[src/rtl/keypad_matrix_emu.sv]
// Passive 4x4 keypad model: returns the active-low row code for one commanded key
// when its column is scanned, with contact bounce on press and release.
module keypad_matrix_emu #(
  parameter int HOLD_SCANS    = 4,
  parameter int BOUNCE_CYCLES = 6,
  parameter int BOUNCE_EDGES  = 3
) (
  input  logic       clk,
  input  logic       rst_n,
  input  logic [3:0] scan_code,
  input  logic [3:0] key_in,
  input  logic       start,
  output logic [3:0] read_code,
  output logic       busy,
  output logic       done
);

  localparam logic [7:0]  LAST_CNT = 8'(BOUNCE_CYCLES - 1);
  localparam logic [15:0] LAST_SEG = 16'(2 * BOUNCE_EDGES - 2);
  localparam logic [7:0]  HOLD_N   = 8'(HOLD_SCANS);

  typedef enum logic [2:0] {
    S_IDLE,
    S_PRESS,
    S_HOLD,
    S_RELEASE,
    S_DONE
  } state_t;

  state_t      state_q;
  logic [1:0]  row_q;
  logic [1:0]  col_q;
  logic        contact_q;
  logic [7:0]  seg_cnt_q;
  logic [15:0] seg_idx_q;
  logic [7:0]  scan_cnt_q;
  logic        prev_match_q;
  logic        busy_q;
  logic        done_q;

  logic        col_active;
  logic        seg_end;
  logic        last_seg;
  logic [15:0] seg_idx_d;

  assign col_active = ~scan_code[col_q];
  assign seg_end    = (seg_cnt_q == LAST_CNT);
  assign last_seg   = (seg_idx_q == LAST_SEG);
  assign seg_idx_d  = seg_idx_q + 16'd1;

  // Pure combinational path so the scanner sees the row in the same cycle it drives the column.
  assign read_code = (contact_q && col_active) ? ~(4'b0001 << row_q) : 4'b1111;
  assign busy      = busy_q;
  assign done      = done_q;

  always_ff @(posedge clk or negedge rst_n) begin
    if (!rst_n) begin
      state_q      <= S_IDLE;
      row_q        <= 2'd0;
      col_q        <= 2'd0;
      contact_q    <= 1'b0;
      seg_cnt_q    <= 8'd0;
      seg_idx_q    <= 16'd0;
      scan_cnt_q   <= 8'd0;
      prev_match_q <= 1'b0;
      busy_q       <= 1'b0;
      done_q       <= 1'b0;
    end else begin
      done_q <= 1'b0;
      case (state_q)
        S_IDLE: begin
          if (start) begin
            row_q     <= key_in[3:2];
            col_q     <= key_in[1:0];
            contact_q <= 1'b1;
            busy_q    <= 1'b1;
            seg_cnt_q <= 8'd0;
            seg_idx_q <= 16'd0;
            state_q   <= S_PRESS;
          end
        end
        S_PRESS: begin
          if (seg_end) begin
            seg_cnt_q <= 8'd0;
            if (last_seg) begin
              contact_q    <= 1'b1;
              scan_cnt_q   <= 8'd0;
              prev_match_q <= 1'b0;
              state_q      <= S_HOLD;
            end else begin
              seg_idx_q <= seg_idx_d;
              contact_q <= ~seg_idx_d[0];
            end
          end else begin
            seg_cnt_q <= seg_cnt_q + 8'd1;
          end
        end
        S_HOLD: begin
          prev_match_q <= col_active;
          if (scan_cnt_q != HOLD_N) begin
            if (col_active && !prev_match_q) begin
              scan_cnt_q <= scan_cnt_q + 8'd1;
            end
          end else if (!col_active) begin
            contact_q <= 1'b0;
            seg_cnt_q <= 8'd0;
            seg_idx_q <= 16'd0;
            state_q   <= S_RELEASE;
          end
        end
        S_RELEASE: begin
          if (seg_end) begin
            seg_cnt_q <= 8'd0;
            if (last_seg) begin
              contact_q <= 1'b0;
              busy_q    <= 1'b0;
              done_q    <= 1'b1;
              state_q   <= S_DONE;
            end else begin
              seg_idx_q <= seg_idx_d;
              contact_q <= seg_idx_d[0];
            end
          end else begin
            seg_cnt_q <= seg_cnt_q + 8'd1;
          end
        end
        S_DONE: begin
          state_q <= S_IDLE;
        end
        default: begin
          state_q <= S_IDLE;
        end
      endcase
    end
  end

endmodule

[config.mk]
export PLATFORM = asap7
export DESIGN_NAME = keypad_matrix_emu
export DESIGN_NICKNAME = d
export VERILOG_FILES = /design/src/rtl/keypad_matrix_emu.sv
export SDC_FILE = /design/constraint.sdc
export NUM_CORES = 1
export LEC_CHECK = 0
export BUFFER_PORTS_ARGS = -buffer_cell BUFx2_ASAP7_75t_R
export CORE_AREA = 1.5 1.5 11.1 11.3
export CORNER = TC
export CTS_CLUSTER_DIAMETER = 10
export DETAILED_ROUTE_END_ITERATION = 10
export DIE_AREA = 0 0 12.6 12.8
export PLACE_DENSITY = 0.73
export SYNTH_ARGS = -nofsm -noshare
export SYNTH_HDL_FRONTEND = slang
export SYNTH_SLANG_ARGS = --single-unit
[constraint.sdc]
# times in ps, capacitances in fF
create_clock -name clk -period 350 [get_ports clk]
set_input_delay 105 -clock clk [delete_from_list [all_inputs] [get_ports clk]]
set_output_delay 105 -clock clk [all_outputs]
set_load 2 [all_outputs]
# Word-level counts from Yosys, hierarchy flattened

Cells that the tools add are included.

Flip-flop bits (word level): 43
Word-level logic and storage cells: 94

Equality and inequality tests: 17
Shifts and indexed selects: 1
Reductions and logical operators: 17
Bitwise gates (word level): 3
Order comparisons: 1
Muxes and demuxes: 42
Add/sub/neg operators: 3

Operator list:

| cell                                                  | number |
|---|---|
| two-way mux 16 bit                                    | 5 |
| two-way mux 8 bit                                     | 8 |
| one-hot mux 16 bit (3 select lines)                   | 1 |
| one-hot mux 8 bit (3 select lines)                    | 1 |
| two-way mux 3 bit                                     | 7 |
| inequality test 2 bit, second input constant          | 10 |
| adder 16 x 1 -> 16 bit, second input constant         | 1 |
| adder 8 x 1 -> 8 bit, second input constant           | 2 |
| equality test 16 x 3 -> 1 bit, second input constant  | 1 |
| one-hot mux 8 bit (2 select lines)                    | 1 |
| two-way mux 1 bit                                     | 13 |
| one-hot mux 3 bit (4 select lines)                    | 1 |
| AND reduction 6 bit                                   | 2 |
| equality test 8 x 3 -> 1 bit, second input constant   | 1 |
| inequality test 8 x 3 -> 1 bit, second input constant | 1 |
| AND reduction 4 bit                                   | 2 |
| AND reduction 7 bit                                   | 1 |
| equality test 3 x 2 -> 1 bit, second input constant   | 2 |
| AND reduction 5 bit                                   | 1 |
| two-way mux 4 bit                                     | 1 |
| NOT 4 bit                                             | 1 |
| one-hot mux 1 bit (2 select lines)                    | 2 |
| one-hot mux 1 bit (4 select lines)                    | 1 |
| nonzero test 2 bit                                    | 2 |
| 14 further kinds                                      | 16 |

# Logic depth before layout (Yosys ltp)

Gate-level depths: netlist (run 1).

Word-level depth: 7
Gate-level depth with buffers: 8

# Worst setup path before layout (run 1)

No wires, ideal clock.

Kind: input to output
From: in scan_code[1]
To: out read_code[0]
Setup slack: 24.6 ps
Required time: 245.0 ps
Arrival time: 220.4 ps
Stages: 4
Path buffers: 0
Path through: AND2x2 > AO211x2 > AND2x2 > OR4x1

Word-level cells in the longest chain between the ends: 5

RTL lines:

| item                                    | line | RTL |
|---|---|---|
| start, declared                         | 10   | `input logic [3:0] scan_code,` |
| binary-select mux 1 bit (select 2 bit)  | 46   | `assign col_active = ~scan_code[col_q];` |
| two-way mux 1 bit (implied by the code) | 46   |  |
| NOT 1 bit                               | 46   |  |
| logical AND 1 bit                       | 52   | `assign read_code = (contact_q && col_active) ? ~(4'b0001 << row_q) : 4'b1111;` |
| two-way mux 4 bit                       | 52   |  |
| end, declared                           | 13   | `output logic [3:0] read_code,` |

Every way passes these cells. The select of a mux whose other input is x is not followed.

# Worst setup path in the final report (run 1)

From: reg col_q[1]
To: out read_code[0]

Word-level cells in the longest chain between the ends: 5

RTL lines:

| item                                    | line | RTL |
|---|---|---|
| start, declared                         | 32   | `logic [1:0] col_q;` |
| start signal, assigned                  | 74   | `col_q <= key_in[1:0];` |
| binary-select mux 1 bit (select 2 bit)  | 46   |  |
| two-way mux 1 bit (implied by the code) | 46   |  |
| NOT 1 bit                               | 46   |  |
| logical AND 1 bit                       | 52   |  |
| two-way mux 4 bit                       | 52   |  |

Every way passes these cells. The select of a mux whose other input is x is not followed.

==> metrics.yaml, run 1 <==
status: "finished with violations"
violations: "setup timing"
synth_area_sq_um: 42.0
skew_ps: 7.30
drive_gt1_share_pct: 25.0
routed_wl_microns: 814
synth_cell_type_count: 34
yosysWarnings: 1
cts_buffers: 5
n_antenna_cell: 0
postLayoutSetupSlackWorst_ps: -24.0
endpoint_kind: "output pin"
die-area_sq_um: 161
timing.rr.start: "seg_cnt_q[3]"
track_usage_pct: 6.11
crit_path_start: "col_q[1]"
chipWidth_microns: 12.6
max_freq_mhz: 2670
synthArstFlopShare_pct: 100
startpoint_type: "register"
htree_levels: 2
finalNonFillerCells: 454
synth_top_area_share_pct: 38.8
p_leak_uw: 0.0367
hold_ws_ps: 55.2
r2r_cells: 6
max_slew.worst_pin.slew_ps: 191
ios: 17
ctsLongestPathBuffers: 2
dpl.hpwl_microns: 577
viasPerCell: 7.29
min_period_ps: 374
gp_congestion: 0.539
fill_cells: 489
core_sq_um: 90.3
die_h_microns: 12.8
vdd_drop_max_uv: 3290
crit_end: "read_code[0]"
cp.required_ps: 245
m2Wirelength_microns: 308
cp_num_buf_inv: 1
final-setup-viol-count: 4
critPathArrivalTime_ps: 269
insertion_delay_ps: 58
slowest_stage: "DFFASRHQNx1"
cap_violations: 0
wl_per_cell_microns: 1.79
fin_crit_sh_pct: 107
port_buffers: 16
p_sw_uw: 155
slew_viol_final: 0
initial_core_util_pct: 46.5
vias: 3309
wl_m3_microns: 419
cp_top_family: "simple AND/OR/NAND/NOR gates"
grt_pass1_vias: 2942
relSlewSlack_pct: 40.4
cts_tree: "done"
pwr-share-seq_pct: 42.4
cts-root-buf: "BUFx2"
swShare_pct: 40.0
avgSynthCellArea_sq_um: 0.135
drt_first_pass_iters: 3
antenna_left: 0
yosysTopAreaCell: "DFFASRHQNx1"
critical_path.max_fanout: 5
min_path_type: "reg2reg"
fin_nets: 394
grt_overflow: 0
synthTopCellsByCount: "INVx1 (46), DFFASRHQNx1 (43), AND2x2 (24)"
synth_area_leaders: "DFFASRHQNx1 (39%), AND2x2 (5.0%), INVx1 (4.8%), OR3x1 (4.4%), OR4x1 (4.1%)"
clock_power_share_pct: 18.1
ys_seq_elements: 43
drcViolationCount: 0
crit_cells: 5
worstSetupPathType: "reg2out"
routed-wl-m4_microns: 70
final_area_sq_um: 48.2
area_growth_pct: 14.7
drtIter0Drc: 98
finalHoldViolations: 0
grt_pass1_wl_microns: 1350
r2r_setup_slack_ps: 32
dpl.cell_count: 443
synth_seq_area_share_pct: 38.8
synthFlopType: "DFFASRHQNx1"
place_area_sq_um: 47.2
synth_most_common_cell: "INVx1"
grt_max_degree: 44
syn-instance-count: 311
p_int_uw: 232
rows: 35
crit_path_max_incr_delay_ps: 76
clk_pin_slew_ps: 43
ctsHoldBuffers: 0
combPwrFrac_pct: 39.5
cts.sinks: 43
rsz0062_at_grt: "true"
power-per-cell-area_nw_per_um2: 8030
cp_cell_sequence: "AND2x2 -> AO211x2 -> AND2x4 -> OR4x1 -> BUFx3"
r2r-end: "seg_idx_q[4]"
==> power groups by stage <==
stage          Combinational [uW]  Sequential, uW  Clock (uW)
2_1_floorplan                 115             169           0
3_3_place_gp                  147             168           0
3_5_place_dp                  148             168           0
4_1_cts                       152             164        70.9
5_1_grt                       161             166        75.4
6_report                      153             164        70.0
==> cell families after synthesis <==
family | Yosys count | synth area share [%]
flops | 43 | 38.8
compound gates | 74 | 21.8
buf+inv | 58 | 7.74
xor+xnor | 1 | 0.382
simple gates | 134 | 31.1
other cells | 1 | 0.104
==> cell type report <==
type / count / area (sq um) / area share [%]
Timing Repair Buffer: 35 / 2.89 / 5.99
Multi-Input combinational cell: 209 / 22.5 / 46.6
Tie cell: 43 / 1.88 / 3.90
Clock buffer: 6 / 0.437 / 0.908
Sequential cell: 43 / 16.3 / 33.8
Tap cell: 70 / 2.04 / 4.24
Inverter: 46 / 2.03 / 4.21
Clock inverter: 2 / 0.146 / 0.303
==> registers in the layout (all words and copies together) (netlist names) <==
signal / count
busy: 1
contact_q: 1
scan_cnt_q: 8
done: 1
prev_match_q: 1
seg_cnt_q: 8
state_q: 3
col_q: 2
seg_idx_q: 16
row_q: 2
==> stage by stage <==
step / utilization (%) / TNS [ps] / total power, uW / worst slack (ps)
floorplan: - / 0 / 284 / 24.6
global placement: 52.3 / -28.1 / 315 / -7.21
detailed placement: 52.3 / -29.7 / 316 / -8.12
CTS: 53.3 / -92.9 / 387 / -26.5
global route: 53.3 / -136 / 402 / -34.8
finish: 53.3 / -92.9 / 387 / -24.0
==> worst register-to-register path, stage by stage (launching register included) <==
cell,delay [ps]
DFFASRHQNx1,77
AND4x1,39
AND5x2,54
OAI21x1,39
BUFx3,41
OR3x1,32
AO32x1,30
==> layer usage <==
layer | up-vias | share of wire, % | GRT usage [%]
M2 | 1849 | 38 | 13.7
M1 | 1241 | - | -
M7 | - | 0 | 0
M6 | 0 | 0 | 0
M3 | 201 | 51 | 13.2
M5 | 0 | 1.8 | 1.14
M4 | 18 | 8.6 | 1.45
==> worst min path at each step <==
stage	depth (start not counted)	slack, ps	start	end
after floorplan	1	55	busy	busy
after global placement	1	57	busy	busy
after detailed placement	1	57	busy	busy
after CTS	1	55	busy	busy
after global routing	1	57	busy	busy
final	1	55	busy	busy
==> what timing repair did <==
item / 4_1_cts / 5_1_grt
setup endpoints to repair: 4 / 4
setup buffers: 3 / 0
pin swaps: 7 / 3
endpoints found under the hold margin: 0 / 0
resized for setup: 6 / 0
==> cell usage in the layout (no fill, tap or decap), types with 2 or more instances in the layout <==
cell type	netlist	final
TIEHIx1	1	43
OR2x2	2	2
OA31x2	2	2
DFFASRHQNx1	43	43
OR5x1	4	4
AO32x1	10	10
AO21x1	18	18
NAND2x1	13	13
OR3x1	21	21
BUFx3	2	23
BUFx2	5	18
AND2x2	24	23
OA21x2	14	14
INVx1	46	45
AOI211x1	6	6
AND3x1	14	14
AO211x2	2	2
AO22x2	2	2
OA211x2	2	2
OAI21x1	7	7
OAI22x1	8	8
AO221x1	2	2
NOR2x1	10	10
AND4x1	13	13
NOR3x1	2	2
AND5x1	11	11
INVx3	0	2
OR4x1	17	17
Note: power is estimated with default switching activity, not from simulation.
==> inputs of run 2 (changes only) <==
--- a/config.mk
+++ b/config.mk
@@ -6,11 +6,11 @@
 export NUM_CORES = 1
 export LEC_CHECK = 0
 export BUFFER_PORTS_ARGS = -buffer_cell BUFx2_ASAP7_75t_R
-export CORE_AREA = 1.5 1.5 11.1 11.3
+export CORE_AREA = 1.5 1.5 13.9 9.2
 export CORNER = TC
 export CTS_CLUSTER_DIAMETER = 10
 export DETAILED_ROUTE_END_ITERATION = 10
-export DIE_AREA = 0 0 12.6 12.8
+export DIE_AREA = 0 0 15.4 10.7
 export PLACE_DENSITY = 0.73
 export SYNTH_ARGS = -nofsm -noshare
 export SYNTH_HDL_FRONTEND = slang
==> metrics.yaml, run 2 (synthesized netlist as in run 1, its figures left out) <==
grt_pass1_wl_microns: 1430
initial_core_util_pct: 44.9
slew_viol_final: 0
ios: 17
skew_ps: 3.90
r2r_setup_slack_ps: 36
min_period_ps: 374
crit_path_max_incr_delay_ps: 74
pwr-share-seq_pct: 40.2
grt_overflow: 0
htree_levels: 2
postCtsSetupRepairBufs: 0
post-place-ws_ps: -9.04
p_sw_uw: 156
rsz0062_at_grt: "true"
port_buffers: 16
m2Wirelength_microns: 393
finalNonFillerCells: 439
clk_pin_slew_ps: 26
core_sq_um: 93.5
drtIter0Drc: 83
vias: 3322
timing.rr.start: "seg_idx_q[0]"
drive_gt1_share_pct: 24.8
final-setup-viol-count: 4
worstSetupPathType: "reg2out"
cts_buffers: 5
relSlewSlack_pct: 36.5
gp_congestion: 0.558
multi_input_area_sq_um: 22.5
postLayoutSetupSlackWorst_ps: -24.4
rows: 28
ctsLongestPathBuffers: 2
critPathArrivalTime_ps: 269
grt_max_degree: 44
antenna_left: 0
violations: "setup timing"
viasPerCell: 7.57
holdPathEnd: "busy"
cp_num_buf_inv: 1
chipWidth_microns: 15.4
status: "finished with violations"
min-delay-start: "busy"
crit_path_start: "col_q[1]"
finalHoldViolations: 0
max_slew.worst_pin.slew_ps: 203
fill_cells: 476
cap_violations: 0
clock_power_share_pct: 23.7
routed-wl-m4_microns: 96
swShare_pct: 37.6
endpoint_kind: "output pin"
r2r_cells: 6
fin_total_pwr_uw: 414
max_freq_mhz: 2670
dpl.cell_count: 431
top_register: "seg_idx_q"
cts.sinks: 43
die-area_sq_um: 165
fin_crit_sh_pct: 107
r2r-end: "scan_cnt_q[0]"
track_usage_pct: 6.62
die_h_microns: 10.7
final_common_cell: "INVx1"
p_leak_uw: 0.0378
drcViolationCount: 0
cts_tree: "done"
final_cell_mix: "INVx1 (45), DFFASRHQNx1 (43), TIEHIx1 (43), AND2x2 (23)"
seq_area_sq_um: 16.3
wl_per_cell_microns: 2.00
p_int_uw: 259
area_growth_pct: 14.6
final_core_util_pct: 51.5
critical_path.max_fanout: 5
vdd_drop_max_uv: 3060
routed_wl_microns: 877
combPwrFrac_pct: 36.1
n_antenna_cell: 0
fin_nets: 393
min_path_type: "reg2reg"
cp.required_ps: 245
drt_first_pass_iters: 4
whs_path_depth: 1
startpoint_type: "register"
cp_cell_sequence: "AND2x2 -> AO211x2 -> AND2x4 -> OR4x1 -> BUFx3"
insertion_delay_ps: 58
cp_top_family: "simple AND/OR/NAND/NOR gates"
dpl.hpwl_microns: 646
slowest_stage: "DFFASRHQNx1"
wl_m3_microns: 371
grt_pass1_vias: 2891
reg.largest.list: "seg_idx_q: 16 flops, scan_cnt_q: 8 flops, seg_cnt_q: 8 flops"
cts-root-buf: "BUFx4"
largest_reg_flops: 16
hold_ws_ps: 57.3
power-per-cell-area_nw_per_um2: 8610
[run 2: cell count changes in the layout (fill, tap and decap cells not counted), sizes merged]
cell and change:
INV -1
[run 2: final cells by class]
| type | count | share of cell area [%] |
|---|---|---|
| multi-input cells | 209 | 46.7 |
| flip-flops and latches | 43 | 33.9 |
| inverters | 46 | 4.21 |
| well taps | 56 | 3.39 |
| clock inverters | 1 | 0.152 |
| tie cells | 43 | 3.91 |
| clock buffers | 7 | 1.85 |
| repair buffers | 34 | 5.94 |
[run 2: power by group through the flow]
stage | clock (uW) | sequential (uW) | combinational (uW)
2_1_floorplan | 0 | 169 | 115
3_3_place_gp | 0 | 169 | 145
3_5_place_dp | 0 | 170 | 146
4_1_cts | 99.3 | 166 | 149
5_1_grt | 103 | 169 | 157
6_report | 98.0 | 167 | 150
[run 2: what timing repair did]
action / in CTS / in global routing
pin swaps: 7 / 0
hold buffers: 0 / 0
endpoints found under the setup margin: 4 / 4
gates resized for setup: 6 / 0
[run 2: worst max-delay path by stage]
| stage | endpoint | depth (start not counted) | slack (ps) |
|---|---|---|---|
| 6_report | read_code[2] | 5 | -24 |
| 5_1_grt | read_code[2] | 5 | -32 |
| 4_1_cts | read_code[2] | 5 | -23 |
| 3_5_place_dp | read_code[0] | 6 | -9 |
| 3_3_place_gp | read_code[1] | 6 | -8 |
| 2_1_floorplan | read_code[0] | 4 | 25 |
[run 2: layer usage]
| metal | GRT usage [%] | share of wire (%) | vias to the layer above |
|---|---|---|---|
| M1 | - | - | 1239 |
| M2 | 18.0 | 45 | 1840 |
| M3 | 11.2 | 42 | 227 |
| M4 | 1.83 | 11 | 16 |
| M5 | 1.26 | 1.7 | 0 |
| M6 | 0 | 0 | 0 |
| M7 | 0 | 0 | - |
[run 2: stage by stage]
step / TNS [ps] / instance area [sq um]
final: -93.1 / 48.1
after global routing: -126 / 48.1
after CTS: -91.4 / 48.1
after detailed placement: -34.0 / 47.0
after global placement: -31.0 / 47.0
after floorplan: 0 / 43.8
==> inputs of run 3 (changes only) <==
==> config.mk (replaced) <==
export PLATFORM = asap7
export DESIGN_NAME = keypad_matrix_emu
export DESIGN_NICKNAME = d
export VERILOG_FILES = /design/src/rtl/keypad_matrix_emu.sv
export SDC_FILE = /design/constraint.sdc
export NUM_CORES = 1
export LEC_CHECK = 0
export CORE_AREA = 1.5 1.5 13.9 9.2
export CORNER = TC
export CTS_CLUSTER_DIAMETER = 10
export DETAILED_ROUTE_END_ITERATION = 10
export DIE_AREA = 0 0 15.4 10.7
export DONT_BUFFER_PORTS = 1
export PLACE_DENSITY = 0.71
export SYNTH_ARGS = -nofsm -noshare
export SYNTH_HDL_FRONTEND = slang
export SYNTH_SLANG_ARGS = --single-unit
==> constraint.sdc (replaced) <==
# times in ps, capacitances in fF
create_clock -name clk -period 360 [get_ports clk]
set_input_delay 108 -clock clk [delete_from_list [all_inputs] [get_ports clk]]
set_output_delay 108 -clock clk [all_outputs]
set_load 2 [all_outputs]
==> metrics.yaml, run 3 (synthesized netlist as in run 1, its figures left out) <==
status: "finished with violations"
violations: "setup timing"
relSlewSlack_pct: 69.5
final_area_sq_um: 46.6
fin_setup_tns_ps: -9.36
rsz0062_at_grt: "true"
critical_path.max_fanout: 5
grt_overflow: 0
reg.largest.list: "seg_idx_q: 16 flops, scan_cnt_q: 8 flops, seg_cnt_q: 8 flops"
final_common_cell: "INVx1"
ios: 17
n_antenna_cell: 0
htree_levels: 2
cap_violations: 0
min_period_ps: 363
max_freq_mhz: 2760
skew_ps: 3.63
chipWidth_microns: 15.4
slew_viol_final: 0
top_register: "seg_idx_q"
routed_wl_microns: 873
cts_buffers: 5
initial_core_util_pct: 44.9
largest_reg_flops: 16
drtIter0Drc: 76
drcViolationCount: 0
final_cell_mix: "INVx1 (45), DFFASRHQNx1 (43), TIEHIx1 (43), AND2x2 (23), OR3x1 (21)"
max_slew.worst_pin.slew_ps: 97.7
grt-busiest-layer: "M2"
cts_tree: "done"
place_area_sq_um: 45.2
grt_use_m4_pct: 1.57
port_buffers: 0
critPathArrivalTime_ps: 255
vias: 3266
finalHoldViolations: 0
wl_per_cell_microns: 2.08
drive_gt1_share_pct: 20.9
p_leak_uw: 0.0355
cts.sinks: 43
grtUsagem2_pct: 18.0
grt_max_degree: 44
antenna_left: 0
power-per-cell-area_nw_per_um2: 8480
startpoint_type: "register"
die-area_sq_um: 165
fin_nets: 374
endpoint_kind: "output pin"
dpl.hpwl_microns: 642
grt_pass1_wl_microns: 1400
insertion_delay_ps: 58
area_growth_pct: 11.0
rows: 28
gp_congestion: 0.563
cp.required_ps: 252
drt_first_pass_iters: 6
vdd_drop_max_uv: 2230
fin_crit_sh_pct: 101
final-setup-viol-count: 4
clk_pin_slew_ps: 25
cts-root-buf: "BUFx4"
post-place-ws_ps: 21.9
postLayoutSetupSlackWorst_ps: -2.63
grt_pass1_vias: 2851
viasPerCell: 7.78
hold_ws_ps: 22.8
ctsLongestPathBuffers: 2
track_usage_pct: 6.54
grt_use_m3_pct: 11.0
ctsHoldBuffers: 0
min_path_type: "in2async"
core_sq_um: 93.5
die_h_microns: 10.7
worstSetupPathType: "reg2out"
==> run 3: layout make-up <==
cell class / count / area, sq um
inverters: 46 / 2.03
fillers: 478 / 46.9
flip-flops and latches: 43 / 16.3
clock buffers: 7 / 0.889
clock inverters: 1 / 0.0729
multi-input cells: 209 / 22.5
well taps: 56 / 1.63
tie cells: 43 / 1.88
repair buffers: 15 / 1.37
==> run 3: metal layers <==
layer	wire length [microns]	vias to the layer above
M1	-	1201
M2	395	1817
M3	365	230
M4	93	18
M5	18	0
M6	0	0
M7	0	-
==> run 3: power by group <==
| group | total, uW | internal (uW) | switching, uW | leakage (uW) |
|---|---|---|---|---|
| Clock | 95.4 | 47.2 | 48.2 | 0.00122 |
| Combinational | 137 | 67.6 | 69.2 | 0.0276 |
| Sequential | 163 | 133 | 30.4 | 0.00676 |
==> run 3: path summary, 6_finish.rpt <==
kind                       cells past startpoint  slack [ps]    startpoint            end
max in group asynchronous                      0         319         rst_n   seg_cnt_q[6]
min in group clk                               1          58          busy           busy
hold / removal                                 0          23         rst_n   prev_match_q
setup reg to reg                               6          42  seg_idx_q[0]  scan_cnt_q[5]
setup / recovery                               4          -3      col_q[1]   read_code[0]
hold reg to reg                                1          58          busy           busy
==> run 3: what timing repair did <==
action,in CTS,in global routing
setup buffers,5,0
endpoints found under the setup margin,4,4
pin swaps,7,0
gates resized for setup,2,0
==> run 3: worst max-delay path: stages (launching register included) <==
cell and delay [ps]:
DFFASRHQNx1 74, AND2x2 31, AO211x2 26, AND2x4 22
OR4x1 41
==> run 3: metrics by stage <==
step / std cells / power [uW] / utilization [%]
global route: 420 / 409 / 49.9
global placement: 407 / 294 / 48.3
floorplan: 353 / 276 / -
detailed placement: 407 / 298 / 48.3
CTS: 420 / 395 / 49.9
finish: 420 / 395 / 49.9
